===== config.mk =====
export PLATFORM = ihp-sg13g2
export DESIGN_NAME = mem_arbiter
export DESIGN_NICKNAME = d
export VERILOG_FILES = /design/src/rtl/mem_arbiter.sv
export SDC_FILE = /design/constraint.sdc
export NUM_CORES = 1
export LEC_CHECK = 0
export ABC_AREA = 0
export ABC_CLOCK_PERIOD_IN_PS = 1600
export BUFFER_PORTS_ARGS = -buffer_cell sg13g2_buf_2
export CORE_MARGIN = 22
export CORE_UTILIZATION = 34
export DETAILED_ROUTE_END_ITERATION = 8
export GPL_ROUTABILITY_DRIVEN = 0
export PLACE_DENSITY = 0.89
export SLEW_MARGIN = 20
export SYNTH_ARGS = -nofsm -noshare
export SYNTH_HDL_FRONTEND = slang
export SYNTH_SLANG_ARGS = --single-unit

===== constraint.sdc =====
create_clock -name clock -period 1.6 [get_ports clock]
set_clock_uncertainty 0.05 [all_clocks]
set_input_delay 0.08 -clock clock [delete_from_list [all_inputs] [get_ports clock]]
set_output_delay 0.08 -clock clock [all_outputs]
set_load 0.02 [all_outputs]

===== src/rtl/mem_arbiter.sv =====
// Two-port round-robin arbiter sharing one synchronous memory between
// fetch and load/store; routes the one-cycle-late read data to its owner.
//
// Ports:
//   clock, reset                : clock, async active-high reset
//   fetch_req/addr/ready        : fetch request handshake
//   fetch_rvalid/rdata/err      : fetch response (err on misaligned address)
//   data_req/addr/wenable/...   : load/store request handshake
//   data_rvalid/rdata           : load data or store acknowledge
//   mem_*                       : memory block address/write/read lines

package isa_types;
  localparam int XLEN = 32;

  typedef enum logic [1:0] {
    WW_BYTE = 2'd0,
    WW_HALF = 2'd1,
    WW_WORD = 2'd2
  } write_width_t;
endpackage

module mem_arbiter
  import isa_types::*;
#(
  parameter int XLEN = 32
) (
  input  logic            clock,
  input  logic            reset,
  input  logic            fetch_req,
  input  logic [XLEN-1:0] fetch_addr,
  output logic            fetch_ready,
  output logic            fetch_rvalid,
  output logic [XLEN-1:0] fetch_rdata,
  output logic            fetch_err,
  input  logic            data_req,
  input  logic [XLEN-1:0] data_addr,
  input  logic            data_wenable,
  input  write_width_t    data_wwidth,
  input  logic [XLEN-1:0] data_wdata,
  output logic            data_ready,
  output logic            data_rvalid,
  output logic [XLEN-1:0] data_rdata,
  output logic [XLEN-1:0] mem_addr,
  output write_width_t    mem_wwidth,
  output logic            mem_wenable,
  output logic [XLEN-1:0] mem_wdata,
  input  logic [XLEN-1:0] mem_rdata
);

  typedef enum logic {
    LG_FETCH = 1'b0,
    LG_DATA  = 1'b1
  } last_t;

  typedef enum logic [2:0] {
    RO_NONE      = 3'd0,
    RO_FETCH     = 3'd1,
    RO_FETCH_ERR = 3'd2,
    RO_DATA_LD   = 3'd3,
    RO_DATA_ST   = 3'd4
  } owner_t;

  last_t  last_grant, last_next;
  owner_t resp_owner, owner_next;

  logic grant_fetch;
  logic grant_data;
  logic fetch_misaligned;

  assign fetch_misaligned = fetch_addr[1:0] != 2'b00;

  // On a tie, the port that did not win last time goes first.
  assign grant_fetch = !reset && fetch_req &&
                       (!data_req || last_grant == LG_DATA);
  assign grant_data  = !reset && data_req &&
                       (!fetch_req || last_grant == LG_FETCH);

  assign fetch_ready = grant_fetch;
  assign data_ready  = grant_data;
  assign mem_wwidth  = data_wwidth;
  assign mem_wdata   = data_wdata;

  always_comb begin
    mem_addr    = '0;
    mem_wenable = 1'b0;
    owner_next  = RO_NONE;
    last_next   = last_grant;
    unique case (1'b1)
      grant_fetch: begin
        mem_addr   = fetch_addr;
        last_next  = LG_FETCH;
        owner_next = fetch_misaligned ? RO_FETCH_ERR : RO_FETCH;
      end
      grant_data: begin
        mem_addr    = data_addr;
        mem_wenable = data_wenable;
        last_next   = LG_DATA;
        owner_next  = data_wenable ? RO_DATA_ST : RO_DATA_LD;
      end
      default: ;
    endcase
  end

  always_ff @(posedge clock or posedge reset) begin
    if (reset) begin
      resp_owner <= RO_NONE;
      last_grant <= LG_FETCH;
    end else begin
      resp_owner <= owner_next;
      last_grant <= last_next;
    end
  end

  // Read data is steered combinationally; validity comes from the register.
  always_comb begin
    fetch_rvalid = 1'b0;
    fetch_err    = 1'b0;
    fetch_rdata  = '0;
    data_rvalid  = 1'b0;
    data_rdata   = '0;
    unique case (resp_owner)
      RO_FETCH: begin
        fetch_rvalid = 1'b1;
        fetch_rdata  = mem_rdata;
      end
      RO_FETCH_ERR: begin
        fetch_rvalid = 1'b1;
        fetch_err    = 1'b1;
      end
      RO_DATA_LD: begin
        data_rvalid = 1'b1;
        data_rdata  = mem_rdata;
      end
      RO_DATA_ST: begin
        data_rvalid = 1'b1;
      end
      default: ;
    endcase
  end

endmodule


===== ihp-sg13g2_excerpts/config.mk =====
# Excerpt of ihp-sg13g2/config.mk
# The design's config.mk overrides what is set with ?=.
export DONT_USE_CELLS += \
sg13g2_lgcp_1 \
sg13g2_sighold \
sg13g2_slgcp_1 \
sg13g2_dfrbp_2
export IO_PLACER_V ?= Metal2
export IO_PLACER_H ?= Metal3
export MIN_ROUTING_LAYER    ?= Metal2
export MAX_ROUTING_LAYER    ?= Metal5

===== ihp-sg13g2_excerpts/tech.lef =====
# Excerpt of ihp-sg13g2/lef/sg13g2_tech.lef
LAYER Metal2
  TYPE ROUTING ;
  DIRECTION VERTICAL ;
  PITCH 0.48 ;
  WIDTH 0.20 ;
END Metal2
LAYER Metal3
  TYPE ROUTING ;
  DIRECTION HORIZONTAL ;
  PITCH 0.42 ;
  WIDTH 0.20 ;
END Metal3
LAYER Metal4
  TYPE ROUTING ;
  DIRECTION VERTICAL ;
  PITCH 0.48 ;
  WIDTH 0.20 ;
END Metal4
LAYER Metal5
  TYPE ROUTING ;
  DIRECTION HORIZONTAL ;
  PITCH 0.42 ;
  WIDTH 0.20 ;
END Metal5
# Excerpt of ihp-sg13g2/lef/sg13g2_stdcell.lef
SITE CoreSite
  CLASS CORE ;
  SIZE 0.48 BY 3.78 ;
END CoreSite

===== ihp-sg13g2_excerpts/setRC.tcl =====
# Excerpt of ihp-sg13g2/setRC.tcl
# kohm/um and pF/um, for estimates until the routed wires are extracted.
set_layer_rc -layer Metal2 -resistance 2.53519E-03 -capacitance 1.69121E-04
set_layer_rc -layer Metal3 -resistance 1.54329E-03 -capacitance 1.82832E-04
set_layer_rc -layer Metal4 -resistance 6.31424E-04 -capacitance 1.66454E-04
set_layer_rc -layer Metal5 -resistance 6.84051E-04 -capacitance 8.57431E-05
set_wire_rc -signal -resistance 2.07259E-03 -capacitance 1.73072E-04
set_wire_rc -clock -resistance 2.48603E-03 -capacitance 1.44812E-04

===== ihp-sg13g2_excerpts/cells.lib =====
/* An excerpt, not the whole library; the values are those that the flow read. It holds, for a
   selection of cell families, the type with the most total area after synthesis. Some cells of the
   worst setup path after synthesis are included. Delay tables are given for some arcs of that path,
   cut to the rows and columns near its slews and loads. Further tables are examples, with their
   first few index points only. Everything else is left out. */
/* ihp-sg13g2/lib/sg13g2_stdcell_typ_1p20V_25C.lib */
library (sg13g2_stdcell_typ_1p20V_25C) {
  delay_model : table_lookup;
  capacitive_load_unit (1,pf);
  leakage_power_unit : "1pW";
  time_unit : "1ns";
  voltage_unit : "1V";
  nom_temperature : 25;
  nom_voltage : 1.2;
  operating_conditions (sg13g2_stdcell_typ_1p20V_25C) {
    process : 1;
    temperature : 25;
    voltage : 1.2;
  }
  power_lut_template (POWER_7x7ds1) {
    variable_1 : input_transition_time;
    variable_2 : total_output_net_capacitance;
  }
  lu_table_template (TIMING_DELAY_7x7ds1) {
    variable_1 : input_net_transition;
    variable_2 : total_output_net_capacitance;
  }
  cell (sg13g2_and2_1) {
    area : 9.072;
    cell_leakage_power : 137.61;
    pin (X) {
      direction : "output";
      function : "(A*B)";
      timing () {
        related_pin : "B";
        timing_sense : positive_unate;
        timing_type : combinational;
        cell_rise (TIMING_DELAY_7x7ds1) {
          index_1 ("0.0186, 0.0966");
          index_2 ("0.001, 0.0234");
          values ( \
            "0.0708644, 0.139707", \
            "0.101782, 0.171414" \
          );
        }
      }
      internal_power () {
        related_pin : "B";
        rise_power (POWER_7x7ds1) {
          index_1 ("0.0186, 0.0966, 0.174");
          index_2 ("0.001, 0.0234");
          values ( \
            "0.00794628, 0.00835555", \
            "0.00769558, 0.00806195", \
            "0.00764991, 0.00795531" \
          );
        }
      }
    }
    pin (A) {
      direction : "input";
      capacitance : 0.00254256;
    }
    pin (B) {
      direction : "input";
      capacitance : 0.00253612;
    }
  }
  cell (sg13g2_buf_16) {
    area : 45.36;
    cell_leakage_power : 1385.39;
    pin (X) {
      direction : "output";
      function : "A";
      internal_power () {
        related_pin : "A";
        rise_power (POWER_7x7ds1) {
          index_1 ("0.0186, 0.0966, 0.174");
          index_2 ("0.001, 0.3744");
          values ( \
            "0.0732475, 0.0815123", \
            "0.0720957, 0.0778322", \
            "0.073269, 0.076575" \
          );
        }
      }
    }
    pin (A) {
      direction : "input";
      capacitance : 0.0170499;
    }
  }
  cell (sg13g2_buf_8) {
    area : 23.5872;
    pin (X) {
      direction : "output";
      function : "A";
      timing () {
        related_pin : "A";
        timing_sense : positive_unate;
        timing_type : combinational;
        cell_rise (TIMING_DELAY_7x7ds1) {
          index_1 ("0.0186, 0.0966, 0.174");
          index_2 ("0.001, 0.1872, 0.312");
          values ( \
            "0.0558704, 0.128711, 0.172578", \
            "0.0936785, 0.167695, 0.211413", \
            "0.118276, 0.194256, 0.23788" \
          );
        }
      }
    }
    pin (A) {
      direction : "input";
      capacitance : 0.00856578;
    }
  }
  cell (sg13g2_dfrbpq_1) {
    area : 48.9888;
    pin (Q) {
      direction : "output";
      function : "IQ";
      timing () {
        related_pin : "CLK";
        timing_sense : non_unate;
        timing_type : rising_edge;
        cell_rise (TIMING_DELAY_7x7ds1) {
          index_1 ("0.0186, 0.0966");
          index_2 ("0.001, 0.0234");
          values ( \
            "0.156312, 0.221556", \
            "0.193883, 0.259702" \
          );
        }
      }
    }
    pin (CLK) {
      direction : "input";
      capacitance : 0.00276968;
    }
    pin (D) {
      direction : "input";
      capacitance : 0.00141962;
    }
    pin (RESET_B) {
      direction : "input";
      capacitance : 0.00508666;
    }
    ff (IQ,IQN) {
      clear : "RESET_B'";
      clocked_on : "CLK";
      next_state : "D";
    }
  }
  cell (sg13g2_nand3_1) {
    area : 9.072;
    cell_leakage_power : 87.1848;
    pin (Y) {
      direction : "output";
      function : "!(A*B*C)";
    }
    pin (A) {
      direction : "input";
      capacitance : 0.00287977;
    }
    pin (B) {
      direction : "input";
      capacitance : 0.00300949;
    }
    pin (C) {
      direction : "input";
      capacitance : 0.00297917;
    }
  }
  cell (sg13g2_nor2b_2) {
    area : 12.7008;
    pin (Y) {
      direction : "output";
      function : "!(A+!B_N)";
      timing () {
        related_pin : "B_N";
        timing_sense : positive_unate;
        timing_type : combinational;
        cell_rise (TIMING_DELAY_7x7ds1) {
          index_1 ("0.0186, 0.0966");
          index_2 ("0.001, 0.0468, 0.078");
          values ( \
            "0.0785573, 0.213982, 0.30378", \
            "0.116584, 0.252127, 0.34221" \
          );
        }
      }
    }
    pin (A) {
      direction : "input";
      capacitance : 0.00567165;
    }
    pin (B_N) {
      direction : "input";
      capacitance : 0.00268047;
    }
  }
  cell (sg13g2_o21ai_1) {
    area : 9.072;
    cell_leakage_power : 126.64;
    pin (Y) {
      direction : "output";
      function : "!((A1+A2)*B1)";
    }
    pin (A1) {
      direction : "input";
      capacitance : 0.00337155;
    }
    pin (A2) {
      direction : "input";
      capacitance : 0.0033406;
    }
    pin (B1) {
      direction : "input";
      capacitance : 0.00320963;
    }
  }
}

* Word-level counts from Yosys, hierarchy flattened
Cells that the tools add are included.
** Operators by class
- Add/subtract/negate cells :: 0
- Multiply operators :: 0
- Div/mod/pow operators :: 0
- Magnitude comparators :: 0
- Equality and inequality tests :: 4
- Shift operators :: 0
- Muxes and demuxes :: 11
- Bitwise gates (word level) :: 1
- Reduce and logical (&&, ||, !) cells :: 13
** Operators by type and width (count)
- $mux W32 :: 2
- $pmux W32 S2 :: 1
- $eq A3 B2 Y1 const B :: 2
- $pmux W3 S2 :: 1
- $logic_and A1 B1 Y1 :: 4
- $mux W1 :: 4
- $reduce_bool A2 Y1 :: 2
- $reduce_or A2 Y1 :: 2
- $eq A3 B1 Y1 const B :: 1
- $eq A3 B3 Y1 const B :: 1
- $logic_not A1 Y1 :: 3
- $mux W3 :: 1
- $logic_or A1 B1 Y1 :: 2
- $mux W2 :: 1
- $pmux W1 S2 :: 1
- $not A1 Y1 :: 1
** Word-level totals
- Register bits :: 4
- Latch bits :: 0
- Bits in writable memories :: 0
- Bits in read-only memories :: 0
- Output and inout bits :: 136
- Word-level logic and storage cells :: 31
- Memories :: 0

* Logic depth before layout (Yosys ltp)
- Depth after elaboration :: 4
- Depth in mapped cells :: 5
- Depth with buffers taken out :: 3

* Least setup slack after synthesis
Ideal clock, no wire load.
- Path type :: reg2out
- Start :: register resp_owner[0]
- End :: output port data_rdata[0]
- Data arrival time :: 0.677 ns
- Setup slack :: 0.793 ns
- Stages on the path, launching flop included :: 6
- Path buffers :: 2
- Cells stage by stage :: dfrbpq_1 nor2b_2 and2_1 buf_8 buf_16 and2_1
** On the way
- Cells in the longest elaborated chain, start to end :: 2
** RTL lines
- from (decl) :: RTL line 64 : owner_t resp_owner, owner_next;
- from (signal assigned) :: RTL line 109 : resp_owner <= owner_next;
- $eq A3 B2 Y1 :: RTL line 121 : unique case (resp_owner)
- $mux W32 :: RTL line 121
- to (decl) :: RTL line 42 : output logic [XLEN-1:0] data_rdata,
No other way between the ends.

* Final worst setup path
- Start :: register resp_owner[0]
- End :: output port data_rdata[5]
The elaborated chain is that of the path after synthesis.

* The excerpt's cells in the synthesized netlist
** Cells by type
- and2_1 :: count 68, area 616.9 um^2
- buf_16 :: count 9, area 408.2 um^2
- o21ai_1 :: count 35, area 317.5 um^2
- nand3_1 :: count 32, area 290.3 um^2
- dfrbpq_1 :: count 4, area 196.0 um^2
- buf_8 :: count 6, area 141.5 um^2
- nor2b_2 :: count 2, area 25.4 um^2
- other types (12) :: count 85, area 580.6 um^2
- all cells :: count 241, area 2576.4 um^2

* Slew, load and delay along the worst setup path after synthesis
Ideal clock, no wire load.
** Launch
- Path type :: reg2out
- Clock arrival at the launching flip-flop :: 0.0000 ns
** Arc by arc
- dfrbpq_1 :: pins CLK -> Q, transitions rise -> rise, input transition 0.0000 ns, fanout 3, load capacitance 0.0087 pF, arc delay 0.1698 ns
- nor2b_2 :: pins B_N -> Y, transitions rise -> rise, input transition 0.0468 ns, fanout 2, load capacitance 0.0052 pF, arc delay 0.1047 ns
- and2_1 :: pins B -> X, transitions rise -> rise, input transition 0.0440 ns, fanout 1, load capacitance 0.0087 pF, arc delay 0.1047 ns
- buf_8 :: pins A -> X, transitions rise -> rise, input transition 0.0492 ns, fanout 6, load capacitance 0.0599 pF, arc delay 0.0939 ns
- buf_16 :: pins A -> X, transitions rise -> rise, input transition 0.0440 ns, fanout 10, load capacitance 0.0259 pF, arc delay 0.0732 ns
- and2_1 :: pins B -> X, transitions rise -> rise, input transition 0.0216 ns, fanout 1, load capacitance 0.0200 pF, arc delay 0.1305 ns
** At the end point
- Data arrival time :: 0.6767 ns
- Required time :: 1.4700 ns
- Setup slack :: 0.7933 ns

==> summary.md <==
| Metric | Value |
|---|---|
| Root Buffer | buf_4 |
| Syn_area_per_cell | 10.7 um^2 |
| Yosys top cell area share | 23.9% |
| # IOs | 271 |
| PnR worst setup slack | 0.278 ns |
| Die area | 17200 um^2 |
| Clock sinks | 4 |
| ANT nets after route | 0 |
| Maxcap violations | 0 |
| Diodes inserted | 0 |
| Main synth FF type | dfrbpq_1 |
| Detailed-route via count | 2017 |
| Req. time, crit path | 1.47 ns |
| Setup violators final | 0 |
| Post-DP HPWL | 10700 um |
| Top-count cell post-synth | and2_1 |
| Clk slew on worst S/H paths | 0.03 ns |
| Tapcell count | 0 |
| Dpl cells | 414 |
| Layout net count | 554 |
| Measured slew at the worst slew-check pin | 0.265 ns |
| Clock H-tree levels | 1 |
| Critical path peak fanout | 8 |
| FP Rows | 22 |
| DR iter-0 viols | 83 |
| Clock Latency Late Sink | 0.15 ns |
| Share of cells above drive strength 1 | 50.1% |
| Area growth syn-to-layout | 47.3% |
| CP Capture Type | output port |
| Top cells by count, synth | and2_1, buf_1, inv_1, o21ai_1, nand3_1 |
| Leading area contributor after synthesis | and2_1 |
| Grt ovf | 0 |
| Leak | 238 nW |
| Sequential fraction of the synthesis area | 7.61% |
| Final hold vios | 0 |
| Slew headroom | 89.4% |
| First-pass GRT wire length | 16100 um |
| Vias per cell | 4.84 |
| Worst Path Arrival | 1.19 ns |
| Post-Syn Area | 2580 um^2 |
| Pin count of the biggest net entering global routing | 9 |
| RSZ-0062 raised after global routing | no |
| Tmin final | 1.32 ns |
| Port-buffer cells | 202 |
| Outcome | complete, no violations |
| Syn Inst Count | 241 |
| FMAX | 0.756 GHz |
| Yosys reg bits | 4 |
| Netlist cell types | 19 |
| Drt wl/cell | 27.7 um |
| Synth top area cells | and2_1, buf_16, o21ai_1 |
| CTS Buffer Depth | 2 |
| Hold_buf cts | 0 |
| PostCTS Resize Cnt | 0 |
| Power Density | 164 nW/um^2 |
| Worst min-delay path class | in2reg |
| Placeable Area | 7220 um^2 |
| Sequential Area | 196 um^2 |
| Drt drc | 0 |
| Post-route insts no fill | 417 |
| Die Y | 131 um |
| Fin. max-slew vios | 0 |
| Multi-input gate area | 1350 um^2 |
| YS warnings | 1 |
| TNS Setup | 0 ns |
| Vias in the first global route | 2012 |
| Post-CTS Setup Inserts | 0 |
| CTS tree | built |
| Filler Cell Count | 472 |
| Initial antenna violation count | 0 |
| Worst IR drop on VDD | 3580 uV |
| Initial cell density of the core | 35.7% |
| Drt first pass iters | 4 |
| Total GRT Usage | 8.67% |
| Syn nets | 376 |
| Worst slack, placed | 0.442 ns |
| CP Class | reg2out |
| CTS Buf Count | 3 |
| Number of max-fanout violations in the final report | 0 |
| Chip width | 131 um |
| Critical path launch point type | register |
| Final cycle utilization of the critical path | 82.6% |
| Total Wirelength | 11600 um |
cell type report:
class | count | share of cell area [%]
multi-input combinational | 148 | 35.6
inverter | 36 | 5.16
timing repair buffer | 226 | 52.9
sequential | 4 | 5.16
clock buffer | 3 | 1.15
worst max-delay path: stages, from the launching register on:
cell and delay (ns):
dfrbpq_1 0.19, nor2b_2 0.12, and2_1 0.18, buf_1 0.16, buf_1 0.16, and2_1 0.12, buf_2 0.10
registers in the layout, summed over array words and instances (netlist names):
| signal | cells |
|---|---|
| last_grant | 1 |
| resp_owner | 3 |
layer usage:
layer	wire length (um)	GRT usage (%)	up-vias
Metal4	100	0.0270	0
Metal3	5670	15.1	23
Metal2	5800	20.2	930
Metal1	-	-	1064
Metal5	0	0	-
through the flow:
step | util, % | cell area (um^2) | total power [W] | hold slack (ns)
final | 52.5 | 3800 | 0.000624 | 0.0456
after global routing | 52.5 | 3800 | 0.000660 | 0.0500
after CTS | 52.5 | 3800 | 0.000627 | 0.0427
after detailed placement | 51.9 | 3750 | 0.000531 | 0.110
after global placement | 51.9 | 3750 | 0.000520 | 0.110
after floorplan | - | 2580 | 0.000432 | 0.163
logic make-up (layout without fill, tap and decap cells):
family	Yosys count	after routing	share of synthesized area [%]
and+or+nand+nor	111	111	39.3
buffers and inverters	89	265	39.9
AOI/OAI and AO/OA	37	37	13.2
DFF	4	4	7.61
worst paths after layout:
kind,start,to,slack (ns),cells past startpoint
min reg2reg,last_grant,last_grant,0.28,1
max reg2reg,last_grant,resp_owner[0],0.57,4
min,data_wenable,resp_owner[2],0.05,2
min in group asynchronous,reset,last_grant,0.18,2
max,resp_owner[0],data_rdata[5],0.28,6
max in group asynchronous,reset,resp_owner[1],1.30,2
power by group:
group | switching (W) | internal (W)
combinational | 0.000210 | 0.000168
clock | 0.0000254 | 0.0000679
sequential | 0.00000576 | 0.000147
placed cells by master, fill, tap and decap left out, drive strengths merged:
master and count:
nor3 1, buf 229, o21ai 35, inv 36
nor2 3, nand3b 1, dfrbpq 4, or2 1
nand2 2, nor2b 3, a21oi 1, a21o 1
nand3 32, and2 68
(Power assumes the default switching activity.)
